### src/rtl/imem_load_arbiter_pkg.sv
// Shared types and constants for the program-memory load arbiter.
// The loader FSM states and the packing geometry live here.
package imem_load_arbiter_pkg;

  typedef enum logic [2:0] {
    RUN     = 3'd0,
    DRAIN   = 3'd1,
    LOAD    = 3'd2,
    COMMIT  = 3'd3,
    RELEASE = 3'd4
  } loader_state_t;

  localparam int BYTES_PER_WORD = 4;

endpackage

### src/rtl/imem_load_arbiter_byte_packer.sv
// Packs loader bytes little-endian into a 32-bit word.
// Clearing after every commit keeps unfilled upper lanes at zero on an early last byte.
module imem_load_arbiter_byte_packer
  import imem_load_arbiter_pkg::*;
(
  input  logic        clk,
  input  logic        reset,
  input  logic        clear,
  input  logic        accept,
  input  logic [7:0]  byte_in,
  output logic [1:0]  byte_idx,
  output logic [31:0] word
);

  always_ff @(posedge clk or posedge reset) begin
    if (reset) begin
      byte_idx <= '0;
      word     <= '0;
    end else if (clear) begin
      byte_idx <= '0;
      word     <= '0;
    end else if (accept) begin
      word[{byte_idx, 3'b000} +: 8] <= byte_in;
      byte_idx                      <= byte_idx + 2'd1;
    end
  end

endmodule

### src/rtl/imem_load_arbiter.sv
// Shares the program-memory port between fetch reads and a byte-stream loader.
// A load stalls the CPU, drains the pipeline, writes packed words and then restarts the CPU at 0.
//
// Loader handshake: a byte transfers on a rising clk edge where load_valid and
// load_ready are both high; load_ready is a pure state decode (high only in LOAD)
// and does not depend on load_valid, so the loader may hold valid indefinitely.
module imem_load_arbiter
  import imem_load_arbiter_pkg::*;
#(
  parameter int ADDR_WIDTH   = 5,
  parameter int DATA_WIDTH   = 32,
  parameter int DRAIN_CYCLES = 2
) (
  input  logic                  clk,
  input  logic                  reset,
  input  logic                  load_start,
  input  logic                  load_valid,
  input  logic [7:0]            load_byte,
  input  logic                  load_last,
  output logic                  load_ready,
  input  logic [ADDR_WIDTH-1:0] fetch_address,
  output logic [ADDR_WIDTH-1:0] mem_address,
  output logic                  mem_write_enable,
  output logic [DATA_WIDTH-1:0] mem_write_data,
  output logic                  cpu_hold,
  output logic                  cpu_restart,
  output logic                  loading,
  output logic                  load_error,
  output logic [2:0]            debug_state
);

  localparam int DEPTH   = 2 ** (ADDR_WIDTH - 2);
  // One extra bit so word_ptr can sit at DEPTH to flag overflow without wrapping.
  localparam int PTR_W   = ADDR_WIDTH - 1;
  localparam int DRAIN_W = $clog2(DRAIN_CYCLES + 1);

  loader_state_t        state, state_next;
  logic [PTR_W-1:0]     word_ptr;
  logic [DRAIN_W-1:0]   drain_cnt;
  logic                 last_seen;
  logic [1:0]           byte_idx;
  logic [31:0]          packed_word;
  logic                 accept;
  logic                 overflow;
  logic                 packer_clear;

  assign accept       = load_valid && (state == LOAD);
  assign overflow     = (word_ptr == PTR_W'(DEPTH));
  assign packer_clear = (state == COMMIT) || ((state == RUN) && load_start);

  imem_load_arbiter_byte_packer u_packer (
    .clk      (clk),
    .reset    (reset),
    .clear    (packer_clear),
    .accept   (accept && !overflow),
    .byte_in  (load_byte),
    .byte_idx (byte_idx),
    .word     (packed_word)
  );

  always_ff @(posedge clk or posedge reset) begin
    if (reset) state <= RUN;
    else       state <= state_next;
  end

  always_comb begin
    state_next = state;
    case (state)
      RUN:     if (load_start) state_next = DRAIN;
      DRAIN:   if (drain_cnt == DRAIN_W'(DRAIN_CYCLES - 1)) state_next = LOAD;
      LOAD: begin
        if (accept) begin
          if (overflow) begin
            if (load_last) state_next = RELEASE;
          end else if (load_last || byte_idx == 2'(BYTES_PER_WORD - 1)) begin
            state_next = COMMIT;
          end
        end
      end
      COMMIT:  state_next = last_seen ? RELEASE : LOAD;
      RELEASE: state_next = RUN;
      default: state_next = RUN;
    endcase
  end

  always_ff @(posedge clk or posedge reset) begin
    if (reset) begin
      word_ptr   <= '0;
      drain_cnt  <= '0;
      last_seen  <= 1'b0;
      load_error <= 1'b0;
    end else begin
      case (state)
        RUN: begin
          if (load_start) begin
            word_ptr   <= '0;
            drain_cnt  <= '0;
            last_seen  <= 1'b0;
            load_error <= 1'b0;
          end
        end
        DRAIN: drain_cnt <= drain_cnt + 1'b1;
        LOAD: begin
          if (accept) begin
            if (overflow)       load_error <= 1'b1;
            else if (load_last) last_seen  <= 1'b1;
          end
        end
        COMMIT: begin
          word_ptr  <= word_ptr + 1'b1;
          last_seen <= 1'b0;
        end
        default: ;
      endcase
    end
  end

  assign load_ready       = (state == LOAD);
  assign mem_write_enable = (state == COMMIT);
  assign cpu_restart      = (state == RELEASE);
  assign loading          = (state != RUN);
  assign cpu_hold         = (state != RUN);
  assign debug_state      = state;

  assign mem_address    = (state == COMMIT) ? {word_ptr[ADDR_WIDTH-3:0], 2'b00} : fetch_address;
  assign mem_write_data = (state == COMMIT) ? DATA_WIDTH'(packed_word) : '0;

endmodule

### config.mk
export PLATFORM = ihp-sg13g2
export DESIGN_NAME = imem_load_arbiter
export DESIGN_NICKNAME = d
export VERILOG_FILES = /design/src/rtl/imem_load_arbiter_pkg.sv /design/src/rtl/imem_load_arbiter_byte_packer.sv /design/src/rtl/imem_load_arbiter.sv
export SDC_FILE = /design/constraint.sdc
export NUM_CORES = 1
export LEC_CHECK = 0
export BUFFER_PORTS_ARGS = -buffer_cell sg13g2_buf_2
export CAP_MARGIN = 20
export CORE_UTILIZATION = 35
export CTS_CLUSTER_SIZE = 8
export DETAILED_ROUTE_END_ITERATION = 8
export GPL_TIMING_DRIVEN = 0
export PLACE_DENSITY = 0.54
export SYNTH_ARGS = -nofsm -noshare
export SYNTH_HDL_FRONTEND = slang
export SYNTH_SLANG_ARGS = --single-unit
### constraint.sdc
create_clock -name clk -period 1.5 [get_ports clk]
set_clock_uncertainty 0.2 [all_clocks]
set_input_delay 0.15 -clock clk [delete_from_list [all_inputs] [get_ports clk]]
set_output_delay 0.15 -clock clk [all_outputs]
set_load 0.02 [all_outputs]
After elaboration in Yosys (flattened, before gate mapping)
Cells that the tools add are included.

cells by class
  $add $sub $neg = 4
  equal/unequal tests = 15
  shift operators = 2
  muxes and demuxes = 27
  reductions and logical operators = 18

operators with widths
  cell                      number
  $mux W32                  3
  $bwmux W32                1
  $shift A8 B7 Y32 const A  1
  $shiftx A8 B7 Y32         1
  $mux W3                   7
  $pmux W3 S4               1
  $reduce_and A5 Y1         2
  $ne A2 B2 Y1 const B      4
  $pmux W4 S2               1
  $reduce_bool A2 Y1        4
  $neg A5 Y7                1
  $eq A3 B2 Y1 const B      2
  $mux W1                   6
  $mux W2                   3
  $reduce_bool A3 Y1        2
  $mux W5                   1
  $add A2 B1 Y2 const B     2
  $add A4 B1 Y4 const B     1
  $eq A4 B4 Y1 const B      1
  $mux W4                   1
  $ne A2 B1 Y1 const B      2
  $pmux W2 S2               1
  $reduce_and A2 Y1         2
  $reduce_and A4 Y1         1
  12 further kinds          15

word-level totals
  register bits after elaboration = 45
  input port bits = 18
  output and inout port bits = 46
  word-level logic and storage cells = 73

Logic depth before layout (Yosys ltp)
Gate-level depths: netlist (run 1).

  word-level depth = 6
  depth in mapped cells = 8
  depth with buffers taken out = 5

Modules after synthesis
Synthesis (run 1) repeated with hierarchy kept, for this count alone.

second synthesis, totals
  cells, all modules = 258
  area total of the unflattened synthesis = 4369.0 µm²

by module, submodules not included
  module                         instances  cells each  area an instance (µm²)  sequential area each (µm²)
  imem_load_arbiter_byte_packer  1          135         2776.0                  1665.6
  imem_load_arbiter              1          123         1593.0                  538.9

Worst setup path before layout (run 1)
No wires, ideal clock.

  kind = register -> register
  start point = register state[0] (netlist: debug_state[0])
  end point = register u_packer.word[25]
  library setup time = 0.127 ns
  arrival time = 1.047 ns
  required time = 1.173 ns
  setup slack = 0.126 ns
  cell stages (with the launch flop) = 9
  path buffers = 3
  clock period less this slack = 1.374 ns
  cells stage by stage = dfrbpq_1 > buf_8 > nand2b_2 > nor2_2 > and4_1 > buf_8 > buf_16 > nand2_1 > o21ai_1

on the way
  word-level cells in the longest chain between the ends = 4
  elaborated cells on any way between the ends = 9
  classes of those cells = eq/ne: 2; mux: 1; reduce/logical: 6

RTL lines
  what                             line                                 source
  from (decl)                      imem_load_arbiter.sv:37              loader_state_t state, state_next;
  from (signal assigned)           imem_load_arbiter.sv:63              else state <= state_next;
  $eq A3 B2 Y1                     n/a
  via load_ready                   imem_load_arbiter.sv:20              output logic load_ready,
  $logic_and A1 B1 Y1              imem_load_arbiter.sv:47              assign accept = load_valid && (state == LOAD);
  $logic_and A1 B1 Y1              imem_load_arbiter.sv:55              .accept (accept && !overflow),
  $reduce_bool A2 Y1 (no line)     n/a
  to (signal, indexed assignment)  imem_load_arbiter_byte_packer.sv:23  word[{byte_idx, 3'b000} +: 8] <= byte_in;
  to (decl)                        imem_load_arbiter_byte_packer.sv:12  output logic [31:0] word

The timed path passes the listed nets, and every way through them passes these cells.
A chain may end at the register's enable or synchronous reset.

Worst setup path in the final report (run 1)
  start point = register state[1] (netlist: debug_state[1])
  end point = output mem_write_data[21]

on the way
  word-level cells in the longest chain between the ends = 2

RTL lines
  what          line                      source
  $eq A3 B2 Y1  imem_load_arbiter.sv:126  assign mem_write_data = (state == COMMIT) ? DATA_WIDTH'(packed_word) : '0;
  $mux W32      imem_load_arbiter.sv:126
  to (decl)     imem_load_arbiter.sv:24   output logic [DATA_WIDTH-1:0] mem_write_data,

No other way between the ends.

==> flow_metrics.py, run 1 <==
metrics = {
    "power_and_ir_drop": {
        "total_power_mw": 4.70,
        "p_leak_nw": 395,
        "power_density_nw_per_um2": 785,
        "irDropWorstVdd_mv": 7.59,
    },
    "global_route": {
        "grt_max_degree": 9,
        "gr-total-overflow": 0,
        "grt_pass1_wl_mm": 15.3,
        "gr-usage-all-layers_pct": 6.34,
        "grt_pass1_vias": 2357,
        "antenna_found_initial": 0,
    },
    "synth": {
        "netlist_top_cells_count": "dfrbpq_1, o21ai_1, and2_1",
        "yosys_warnings": 1,
        "post-synth-top-area-cell": "dfrbpq_1",
        "synth-seq-area-share_pct": 51.2,
        "syn-num-nets": 281,
        "syn_inst": 263,
        "synth_top_area_share_pct": 51.2,
        "synth_flop_cell": "dfrbpq_1",
        "syn_area_um2": 4310,
        "ys_ff_latch": 45,
        "postSynthAreaPerCell_um2": 16.4,
        "synthTopCellsByArea": "dfrbpq_1, o21ai_1, and2_1",
        "synth_most_common_cell": "dfrbpq_1",
        "ys_types": 29,
    },
    "setup_path": {
        "r2r-end": "u_packer.word[8]$_DFFE_PP0P_",
        "r2r-start": "debug_state[1]$_DFFE_PP0P_",
        "critical_path.endpoint": "mem_write_data[21]",
        "cp_max_fo": 8,
        "worst_setup_path_end_kind": "primary output",
        "startpoint_type": "flop",
        "critical_path_class": "reg2out",
        "crit_required_ns": 1.15,
        "r2r_cells": 10,
        "crit_start": "debug_state[1]$_DFFE_PP0P_",
        "reg2reg_slack_ns": 0.07,
        "worstPathArrival_ns": 1.14,
    },
    "outcome": {
        "status": "finished clean",
    },
    "sta": {
        "fin_crit_sh_pct": 99.4,
        "fin_crit_ns": 1.49,
        "rsz0062_at_grt": "true",
        "slew_headroom_pct": 90.1,
        "drv_fanout": 0,
        "slew_violations": 0,
        "hold_viol": 0,
        "setup_viol": 0,
        "tightest_slew_ns": 0.249,
        "max_freq_mhz": 671,
    },
    "floorplanning": {
        "die_area_um2": 21300,
        "ios": 64,
        "die_h_um": 146,
        "rows": 28,
        "initial_core_util_pct": 36.9,
        "taps": 0,
        "die_w_um": 146,
        "coreArea_um2": 11700,
    },
    "detailed_routing": {
        "wl_per_cell_um": 25.4,
        "wl_metal2_mm": 5.44,
        "drt-total-wl_mm": 10.0,
        "vias_per_cell": 5.64,
        "drt_iter0_markers": 154,
        "top_layer_used": "Metal4",
        "first_pass_iters": 4,
        "metal3_length_mm": 4.26,
        "drc_errors": 0,
        "metal4WireLength_um": 319,
        "vias": 2226,
        "final_antenna_net_count": 0,
    },
    "clock_network": {
        "cts_made_buffers": 9,
        "numClockSinks": 45,
        "tritoncts": "built",
        "root_buffer": "buf_4",
        "cts.clk_slew.worst_paths_ns": 0.05,
        "clock_latency_ns": 0.23,
        "clk_path_buf_depth": 2,
        "htreeDepth": 3,
    },
    "min_path": {
        "hold_path.class": "in2reg",
        "hold_depth": 3,
    },
    "layout": {
        "fillers": 712,
        "syn_to_final_growth_pct": 38.8,
        "drive_above_1_share_pct": 31.6,
        "ff_latch_area_um2": 2210,
        "fin_nets": 412,
        "multi_input_area_um2": 1750,
        "num_antenna_cells": 0,
        "post-route-util_pct": 51.2,
    },
    "placement": {
        "hpwlAfterDp_mm": 7.49,
        "io_buffers": 63,
        "finalWeightedCongestion": 0.474,
    },
    "run": {
        "maxCapViolations": 0,
    },
}
## cells by family after synthesis
family,Yosys count,synth area share [%]
compound gates,55,12.1
xor+xnor,2,0.674
buf+inv,33,8.84
flops,45,51.2
mux,4,1.68
simple gates,124,25.6
## how the worst min path moves through the flow
stage	from	endpoint
finish	load_start	drain_cnt[0]$_DFFE_PP0P_
global route	load_start	drain_cnt[0]$_DFFE_PP0P_
CTS	load_start	drain_cnt[0]$_DFFE_PP0P_
detailed placement	u_packer.word[20]$_DFFE_PP0P_	u_packer.word[20]$_DFFE_PP0P_
global placement	u_packer.word[20]$_DFFE_PP0P_	u_packer.word[20]$_DFFE_PP0P_
floorplan	load_byte[0]	u_packer.word[24]$_DFFE_PP0P_
## worst max-delay path, stage by stage, from the launching register on
cell and delay, ns:
dfrbpq_2 0.21, buf_16 0.08, inv_8 0.02, nor3_2 0.11, buf_2 0.14, buf_8 0.09, buf_16 0.07, and2_1 0.08
buf_2 0.10
## layer usage
layer	up-vias	GRT usage (%)
Metal1	1187	-
Metal2	992	16.1
Metal3	47	10.0
Metal4	0	0
Metal5	-	0
## through the flow
step           area, um^2  hold slack, ns  TNS (ns)  setup WS (ns)  std cells
2_1_floorplan        4310          0.0456         0          0.126        263
3_3_place_gp         4880          0.0781    -13.24         -0.296        326
3_5_place_dp         5050          0.0791    -15.72         -0.408        349
4_1_cts              5840          0.0196    -0.778        -0.0519        387
5_1_grt              5980          0.0368     -1.91        -0.0859        395
6_report             5980          0.0271         0        0.00921        395
## layout make-up
type | instances | area share, %
plain buffers | 18 | 5.37
clock buffers | 9 | 2.18
clock inverters | 3 | 0.273
inverters | 11 | 1.30
multi-input cells | 185 | 29.2
flip-flops and latches | 45 | 37.0
repair buffers | 124 | 24.7
## repair_timing
action / CTS / global route
hold buffers: 11 / 0
setup endpoints to repair: 76 / 67
resized for setup: 57 / 23
hold endpoints to repair: 25 / 0
pin swaps: 6 / 6
setup buffers: 18 / 11
## power breakdown
group / switching (mW) / internal [mW] / total [mW]
clock network: 0.283 / 0.227 / 0.510
logic: 0.993 / 1.05 / 2.04
registers: 0.135 / 2.01 / 2.14
## state kept, by name, summed over array words and instances (netlist names)
name               count
u_packer.word         32
word_ptr               4
debug_state            3
drain_cnt              2
u_packer.byte_idx      2
last_seen              1
load_error             1
## placed cells by master, fill, tap and decap left out, types with 2 or more instances in the layout
| master | netlist | routed |
|---|---|---|
| buf_8 | 6 | 18 |
| dlygate4sd3_1 | 0 | 11 |
| nand3_1 | 32 | 32 |
| a22oi_1 | 5 | 5 |
| nand4_1 | 3 | 3 |
| mux2_1 | 4 | 4 |
| buf_2 | 2 | 68 |
| inv_1 | 11 | 12 |
| or2_1 | 3 | 2 |
| nor3_1 | 2 | 2 |
| and2_2 | 0 | 3 |
| xnor2_1 | 2 | 2 |
| buf_4 | 3 | 17 |
| a21o_1 | 2 | 2 |
| nand2_2 | 0 | 4 |
| nor2b_1 | 6 | 5 |
| a21oi_1 | 9 | 9 |
| buf_16 | 1 | 5 |
| nand2_1 | 23 | 19 |
| nor2_1 | 8 | 8 |
| dfrbpq_2 | 0 | 3 |
| buf_1 | 10 | 32 |
| dfrbpq_1 | 45 | 42 |
| nand2b_1 | 6 | 6 |
| o21ai_1 | 38 | 38 |
| and2_1 | 35 | 32 |
(Power assumes the default switching activity.)
==> inputs of run 2 (changes only) <==
Settings changed: ABC_AREA set to 1.
==> flow_metrics.py, run 2 <==
metrics = {
    "outcome": {
        "status": "finished clean",
    },
    "setup_path": {
        "worstPathArrival_ns": 1.41,
        "crit_chain": "inv_4, buf_1, buf_1, buf_1, buf_1, buf_1, buf_1, buf_1, buf_1, buf_1, buf_1, buf_1, buf_1, buf_1, a21oi_2",
        "path_buf_inv": 14,
        "critical_path.top_delay_family": "buffers and inverters",
        "crit_top_cell": "buf_1",
        "critical_path_class": "reg2reg",
        "startpoint_type": "flop",
        "cp_slowest_cell": "dfrbpq_2",
        "slowest_delay_ns": 0.20,
        "worst_setup_path_end_kind": "flop",
        "cp_max_fo": 5,
        "crit_required_ns": 1.42,
    },
    "synth": {
        "ys_types": 23,
        "synth_flop_cell": "dfrbpq_1",
        "yosys_warnings": 1,
        "netlist_top_cells_count": "nand2_1, dfrbpq_1, nand3_1",
        "syn-num-nets": 334,
        "syn_area_um2": 4580,
        "post-synth-top-area-cell": "dfrbpq_1",
        "ys_ff_latch": 45,
        "postSynthAreaPerCell_um2": 14.5,
        "synth_most_common_cell": "nand2_1",
        "syn_inst": 316,
        "synth-seq-area-share_pct": 48.2,
        "synthTopCellsByArea": "dfrbpq_1, nand2_1, nand3_1",
        "synth_top_area_share_pct": 48.2,
    },
    "sta": {
        "hold_viol": 0,
        "slew_violations": 0,
        "max_freq_mhz": 672,
        "fin_crit_sh_pct": 99.3,
        "setup_viol": 0,
        "fin_crit_ns": 1.49,
        "rsz0062_at_grt": "true",
        "tightest_slew_ns": 0.321,
        "drv_fanout": 0,
        "worst_hold_slack_ns": 0.0522,
        "slew_headroom_pct": 87.2,
    },
    "placement": {
        "finalWeightedCongestion": 0.484,
        "hpwlAfterDp_mm": 8.17,
        "io_buffers": 63,
    },
    "detailed_routing": {
        "vias": 2495,
        "wl_per_cell_um": 23.4,
        "drt_iter0_markers": 77,
        "drt-total-wl_mm": 10.8,
        "final_antenna_net_count": 0,
        "first_pass_iters": 4,
        "drc_errors": 0,
        "vias_per_cell": 5.42,
    },
    "layout": {
        "num_antenna_cells": 0,
        "drive_above_1_share_pct": 31.5,
        "syn_to_final_growth_pct": 36.7,
        "top_register": "u_packer.word",
        "layout_common_cells": "nand2_1, buf_2, buf_1",
        "final_common_cell": "nand2_1",
        "fin_nets": 477,
        "largest_reg_flops": 32,
        "post-route-util_pct": 50.2,
        "fillers": 760,
    },
    "clock_network": {
        "htreeDepth": 3,
        "clk_path_buf_depth": 2,
        "numClockSinks": 45,
        "cts.clk_slew.worst_paths_ns": 0.05,
        "clock_latency_ns": 0.23,
        "root_buffer": "buf_4",
        "tritoncts": "built",
        "cts_made_buffers": 9,
    },
    "floorplanning": {
        "rows": 29,
        "coreArea_um2": 12500,
        "die_h_um": 149,
        "initial_core_util_pct": 36.7,
        "taps": 0,
        "die_w_um": 149,
        "ios": 64,
        "die_area_um2": 22300,
    },
    "power_and_ir_drop": {
        "intPower_mw": 3.51,
        "p_leak_nw": 424,
        "irDropWorstVdd_mv": 9.09,
        "p_sw_mw": 1.67,
        "power_density_nw_per_um2": 827,
        "p_clk_share_pct": 9.7,
        "seq_power_share_pct": 42.6,
        "power.share.combinational_pct": 47.7,
        "sw_frac_of_total_pct": 32.2,
    },
    "global_route": {
        "grt_pass1_wl_mm": 16.4,
        "grt_max_degree": 9,
        "gr-total-overflow": 0,
        "antenna_found_initial": 0,
        "gr-usage-all-layers_pct": 6.63,
        "grt_pass1_vias": 2576,
    },
    "run": {
        "maxCapViolations": 0,
    },
    "min_path": {
        "hold_path.class": "in2reg",
    },
}
-- run 2: through the flow --
step	total power [mW]	std cells	TNS [ns]	cell area [um^2]	worst slack, ns
after CTS	4.84	435	0	5840	0.00110
after floorplan	3.49	316	0	4580	0.111
after detailed placement	4.08	401	-11.73	5310	-0.347
after global placement	3.98	379	-11.85	5150	-0.279
final	5.17	460	0	6260	0.0111
after global routing	5.49	460	-0.926	6260	-0.0532
-- run 2: final timing paths --
check	end	cells after the start	from	slack, ns
worst max-delay path	debug_state[1]$_DFFE_PP0P_	15	debug_state[1]$_DFFE_PP0P_	0.01
worst min-delay path	last_seen$_DFFE_PP0P_	5	load_last	0.05
worst max register to register	debug_state[1]$_DFFE_PP0P_	15	debug_state[1]$_DFFE_PP0P_	0.01
worst min register to register	u_packer.word[18]$_DFFE_PP0P_	2	u_packer.word[18]$_DFFE_PP0P_	0.09
max in group asynchronous	u_packer.word[2]$_DFFE_PP0P_	4	reset	0.55
min in group asynchronous	load_error$_DFFE_PP0P_	3	reset	0.14
-- run 2: cell type report --
type | count | area (um^2) | share of cell area (%)
multi-input combinational | 236 | 2110 | 33.7
clock inverter | 3 | 16.3 | 0.261
sequential | 45 | 2210 | 35.3
buffer | 13 | 250 | 4.00
timing repair buffer | 133 | 1410 | 22.5
inverter | 21 | 136 | 2.17
clock buffer | 9 | 131 | 2.09
-- run 2: layer usage --
| layer | GRT usage, % | wire (um) | up-vias |
|---|---|---|---|
| Metal4 | 0 | 177 | 3 |
| Metal3 | 10.6 | 4720 | 31 |
| Metal5 | 0 | 25 | - |
| Metal2 | 16.5 | 5860 | 1115 |
| Metal1 | - | - | 1346 |
-- run 2: tightest hold or removal path, stage by stage --
cell and delay, ns:
buf_2 0.06, nor2_1 0.08, nor3_1 0.07, nand3_1 0.05
nand2_1 0.05
-- run 2: timing repair --
action                                  4_1_cts  5_1_grt
endpoints found under the setup margin       71       61
pin swaps                                     4       11
hold buffers                                  9        0
resized for setup                            32       37
endpoints found under the hold margin        21        0
setup buffers                                15       25
-- run 2: cells by family after synthesis --
kind of cell / Yosys count / share of synthesized area (%)
buffers and inverters: 35 / 7.13
and+or+nand+nor: 216 / 40.5
xor gates and xnor gates: 1 / 0.317
DFF: 45 / 48.2
AOI/OAI and AO/OA: 19 / 3.84
-- run 2: power groups by stage --
stage	logic (mW)	registers [mW]	clock network, mW
floorplan	1.27	2.22	0
global placement	1.74	2.24	0
detailed placement	1.84	2.24	0
CTS	2.12	2.20	0.519
global route	2.70	2.23	0.563
finish	2.47	2.20	0.502
==> inputs of run 3 (changes only) <==
Settings changed: PLACE_DENSITY 0.54 to 0.56.
Clock period 1.5 ns to 1.2 ns, I/O delays scaled along.
==> flow_metrics.py, run 3 (synthesis gave the netlist of run 2 again) <==
metrics = {
    "sta": {
        "slew_headroom_pct": 87.5,
        "slew_violations": 0,
        "fin_crit_sh_pct": 126,
        "fin_tns_setup_ns": -17.60,
        "setup_viol": 85,
        "setup_slack_ns": -0.307,
        "fin_crit_ns": 1.51,
        "rsz0062_at_grt": "true",
        "max_freq_mhz": 663,
        "hold_viol": 0,
        "drv_fanout": 0,
        "tightest_slew_ns": 0.314,
    },
    "placement": {
        "dpl_worst_slack_ns": -0.635,
        "finalWeightedCongestion": 0.474,
        "hpwlAfterDp_mm": 8.28,
        "io_buffers": 63,
        "place_inst": 403,
        "dpl_cell_area_um2": 5330,
    },
    "clock_network": {
        "clk_path_buf_depth": 2,
        "tritoncts": "built",
        "clock_latency_ns": 0.23,
        "cts_made_buffers": 9,
        "htreeDepth": 3,
        "cts.clk_slew.worst_paths_ns": 0.05,
        "numClockSinks": 45,
        "root_buffer": "buf_4",
    },
    "layout": {
        "fin_nets": 515,
        "drive_above_1_share_pct": 39.2,
        "num_antenna_cells": 0,
        "layout_common_cells": "buf_1, buf_2, nand2_1",
        "final_common_cell": "buf_1",
        "syn_to_final_growth_pct": 62.9,
        "instances_no_fill": 502,
        "largest_reg_flops": 32,
        "top_register": "u_packer.word",
        "post-route-util_pct": 59.8,
        "final_cell_area_um2": 7460,
    },
    "setup_path": {
        "crit_chain": "buf_8, buf_2, nor2_2, nand3_1, inv_1, buf_1, buf_1, buf_1, buf_1, buf_1, buf_1, buf_1, a21oi_1",
        "cp_max_fo": 2,
        "slowest_delay_ns": 0.21,
        "critical_path_class": "reg2reg",
        "r2r_cells": 13,
        "worst_setup_path_end_kind": "flop",
        "worstPathArrival_ns": 1.43,
        "cp_slowest_cell": "dfrbpq_2",
        "crit_top_cell": "buf_1",
        "startpoint_type": "flop",
        "crit_required_ns": 1.12,
    },
    "run": {
        "maxCapViolations": 0,
    },
    "power_and_ir_drop": {
        "p_leak_nw": 383,
        "power_density_nw_per_um2": 1080,
        "irDropWorstVdd_mv": 28.3,
    },
    "detailed_routing": {
        "drt_iter0_markers": 212,
        "drc_errors": 0,
        "drt-total-wl_mm": 12.3,
        "vias_per_cell": 5.51,
        "vias": 2764,
        "wl_per_cell_um": 24.6,
        "first_pass_iters": 4,
        "final_antenna_net_count": 0,
    },
    "global_route": {
        "grt_max_degree": 9,
        "antenna_found_initial": 0,
        "grt_pass1_vias": 2778,
        "gr-total-overflow": 0,
        "gr-usage-all-layers_pct": 7.38,
        "grt_pass1_wl_mm": 18.3,
    },
    "floorplanning": {
        "initial_core_util_pct": 36.7,
        "coreArea_um2": 12500,
        "die_w_um": 149,
        "ios": 64,
        "die_area_um2": 22300,
        "die_h_um": 149,
        "taps": 0,
        "rows": 29,
    },
    "min_path": {
        "hold_depth": 5,
        "hold_path.class": "in2reg",
    },
    "outcome": {
        "status": "finished with violations",
        "failed_checks": "negative setup slack",
    },
}
run 3: changes by cell type in the layout (fill, tap and decap cells not counted), sizes merged:
cell	delta
buf	+41
dlygate4sd3	+1
run 3: power by group:
group / switching [mW] / total [mW] / internal [mW]
logic: 2.00 / 4.63 / 2.63
registers: 0.167 / 2.77 / 2.61
clock network: 0.343 / 0.663 / 0.321
total: 2.51 / 8.07 / 5.56
run 3: area by class of cell:
cell class,instances,area [um^2]
Clock buffer,13,160
Sequential cell,45,2210
Clock inverter,3,16.3
Inverter,21,158
Multi-Input combinational cell,236,2250
Buffer,12,330
Timing Repair Buffer,172,2340
Fill cell,663,5010
run 3: worst paths after layout:
| path | start | endpoint | slack [ns] |
|---|---|---|---|
| worst max-delay path | debug_state[0]$_DFFE_PP0P_ | load_error$_DFFE_PP0P_ | -0.31 |
| worst min-delay path | load_valid | debug_state[0]$_DFFE_PP0P_ | 0.04 |
| worst max register to register | debug_state[0]$_DFFE_PP0P_ | load_error$_DFFE_PP0P_ | -0.31 |
| worst min register to register | u_packer.word[0]$_DFFE_PP0P_ | u_packer.word[0]$_DFFE_PP0P_ | 0.09 |
| max in group asynchronous | reset | u_packer.word[2]$_DFFE_PP0P_ | 0.31 |
| min in group asynchronous | reset | u_packer.word[11]$_DFFE_PP0P_ | 0.16 |
run 3: metrics by stage:
step / total power, mW / hold slack (ns)
CTS: 7.19 / 0.00644
global route: 8.47 / 0.0272
floorplan: 4.38 / 0.0163
global placement: 4.97 / 0.0765
finish: 8.07 / 0.0385
detailed placement: 5.12 / 0.0774
run 3: per-layer routing:
metal	vias to the layer above	GRT usage (%)	wire, um
Metal1	1421	-	-
Metal2	1242	19.1	6930
Metal3	97	11.1	4920
Metal4	4	0.145	448
Metal5	-	0	40
run 3: repair_timing:
item | CTS | global route
endpoints found under the setup margin | 79 | 87
gates resized for setup | 98 | 62
endpoints found under the hold margin | 29 | 0
setup buffers | 53 | 28
hold buffers | 10 | 0
pin swaps | 19 | 16
run 3: worst max-delay path, delay by kind of cell (launching register included):
kind	cells	cell delay, ns
buffers and inverters	10	0.76
and+or+nand+nor	2	0.21
DFF	1	0.21
AOI/OAI and AO/OA	1	0.03
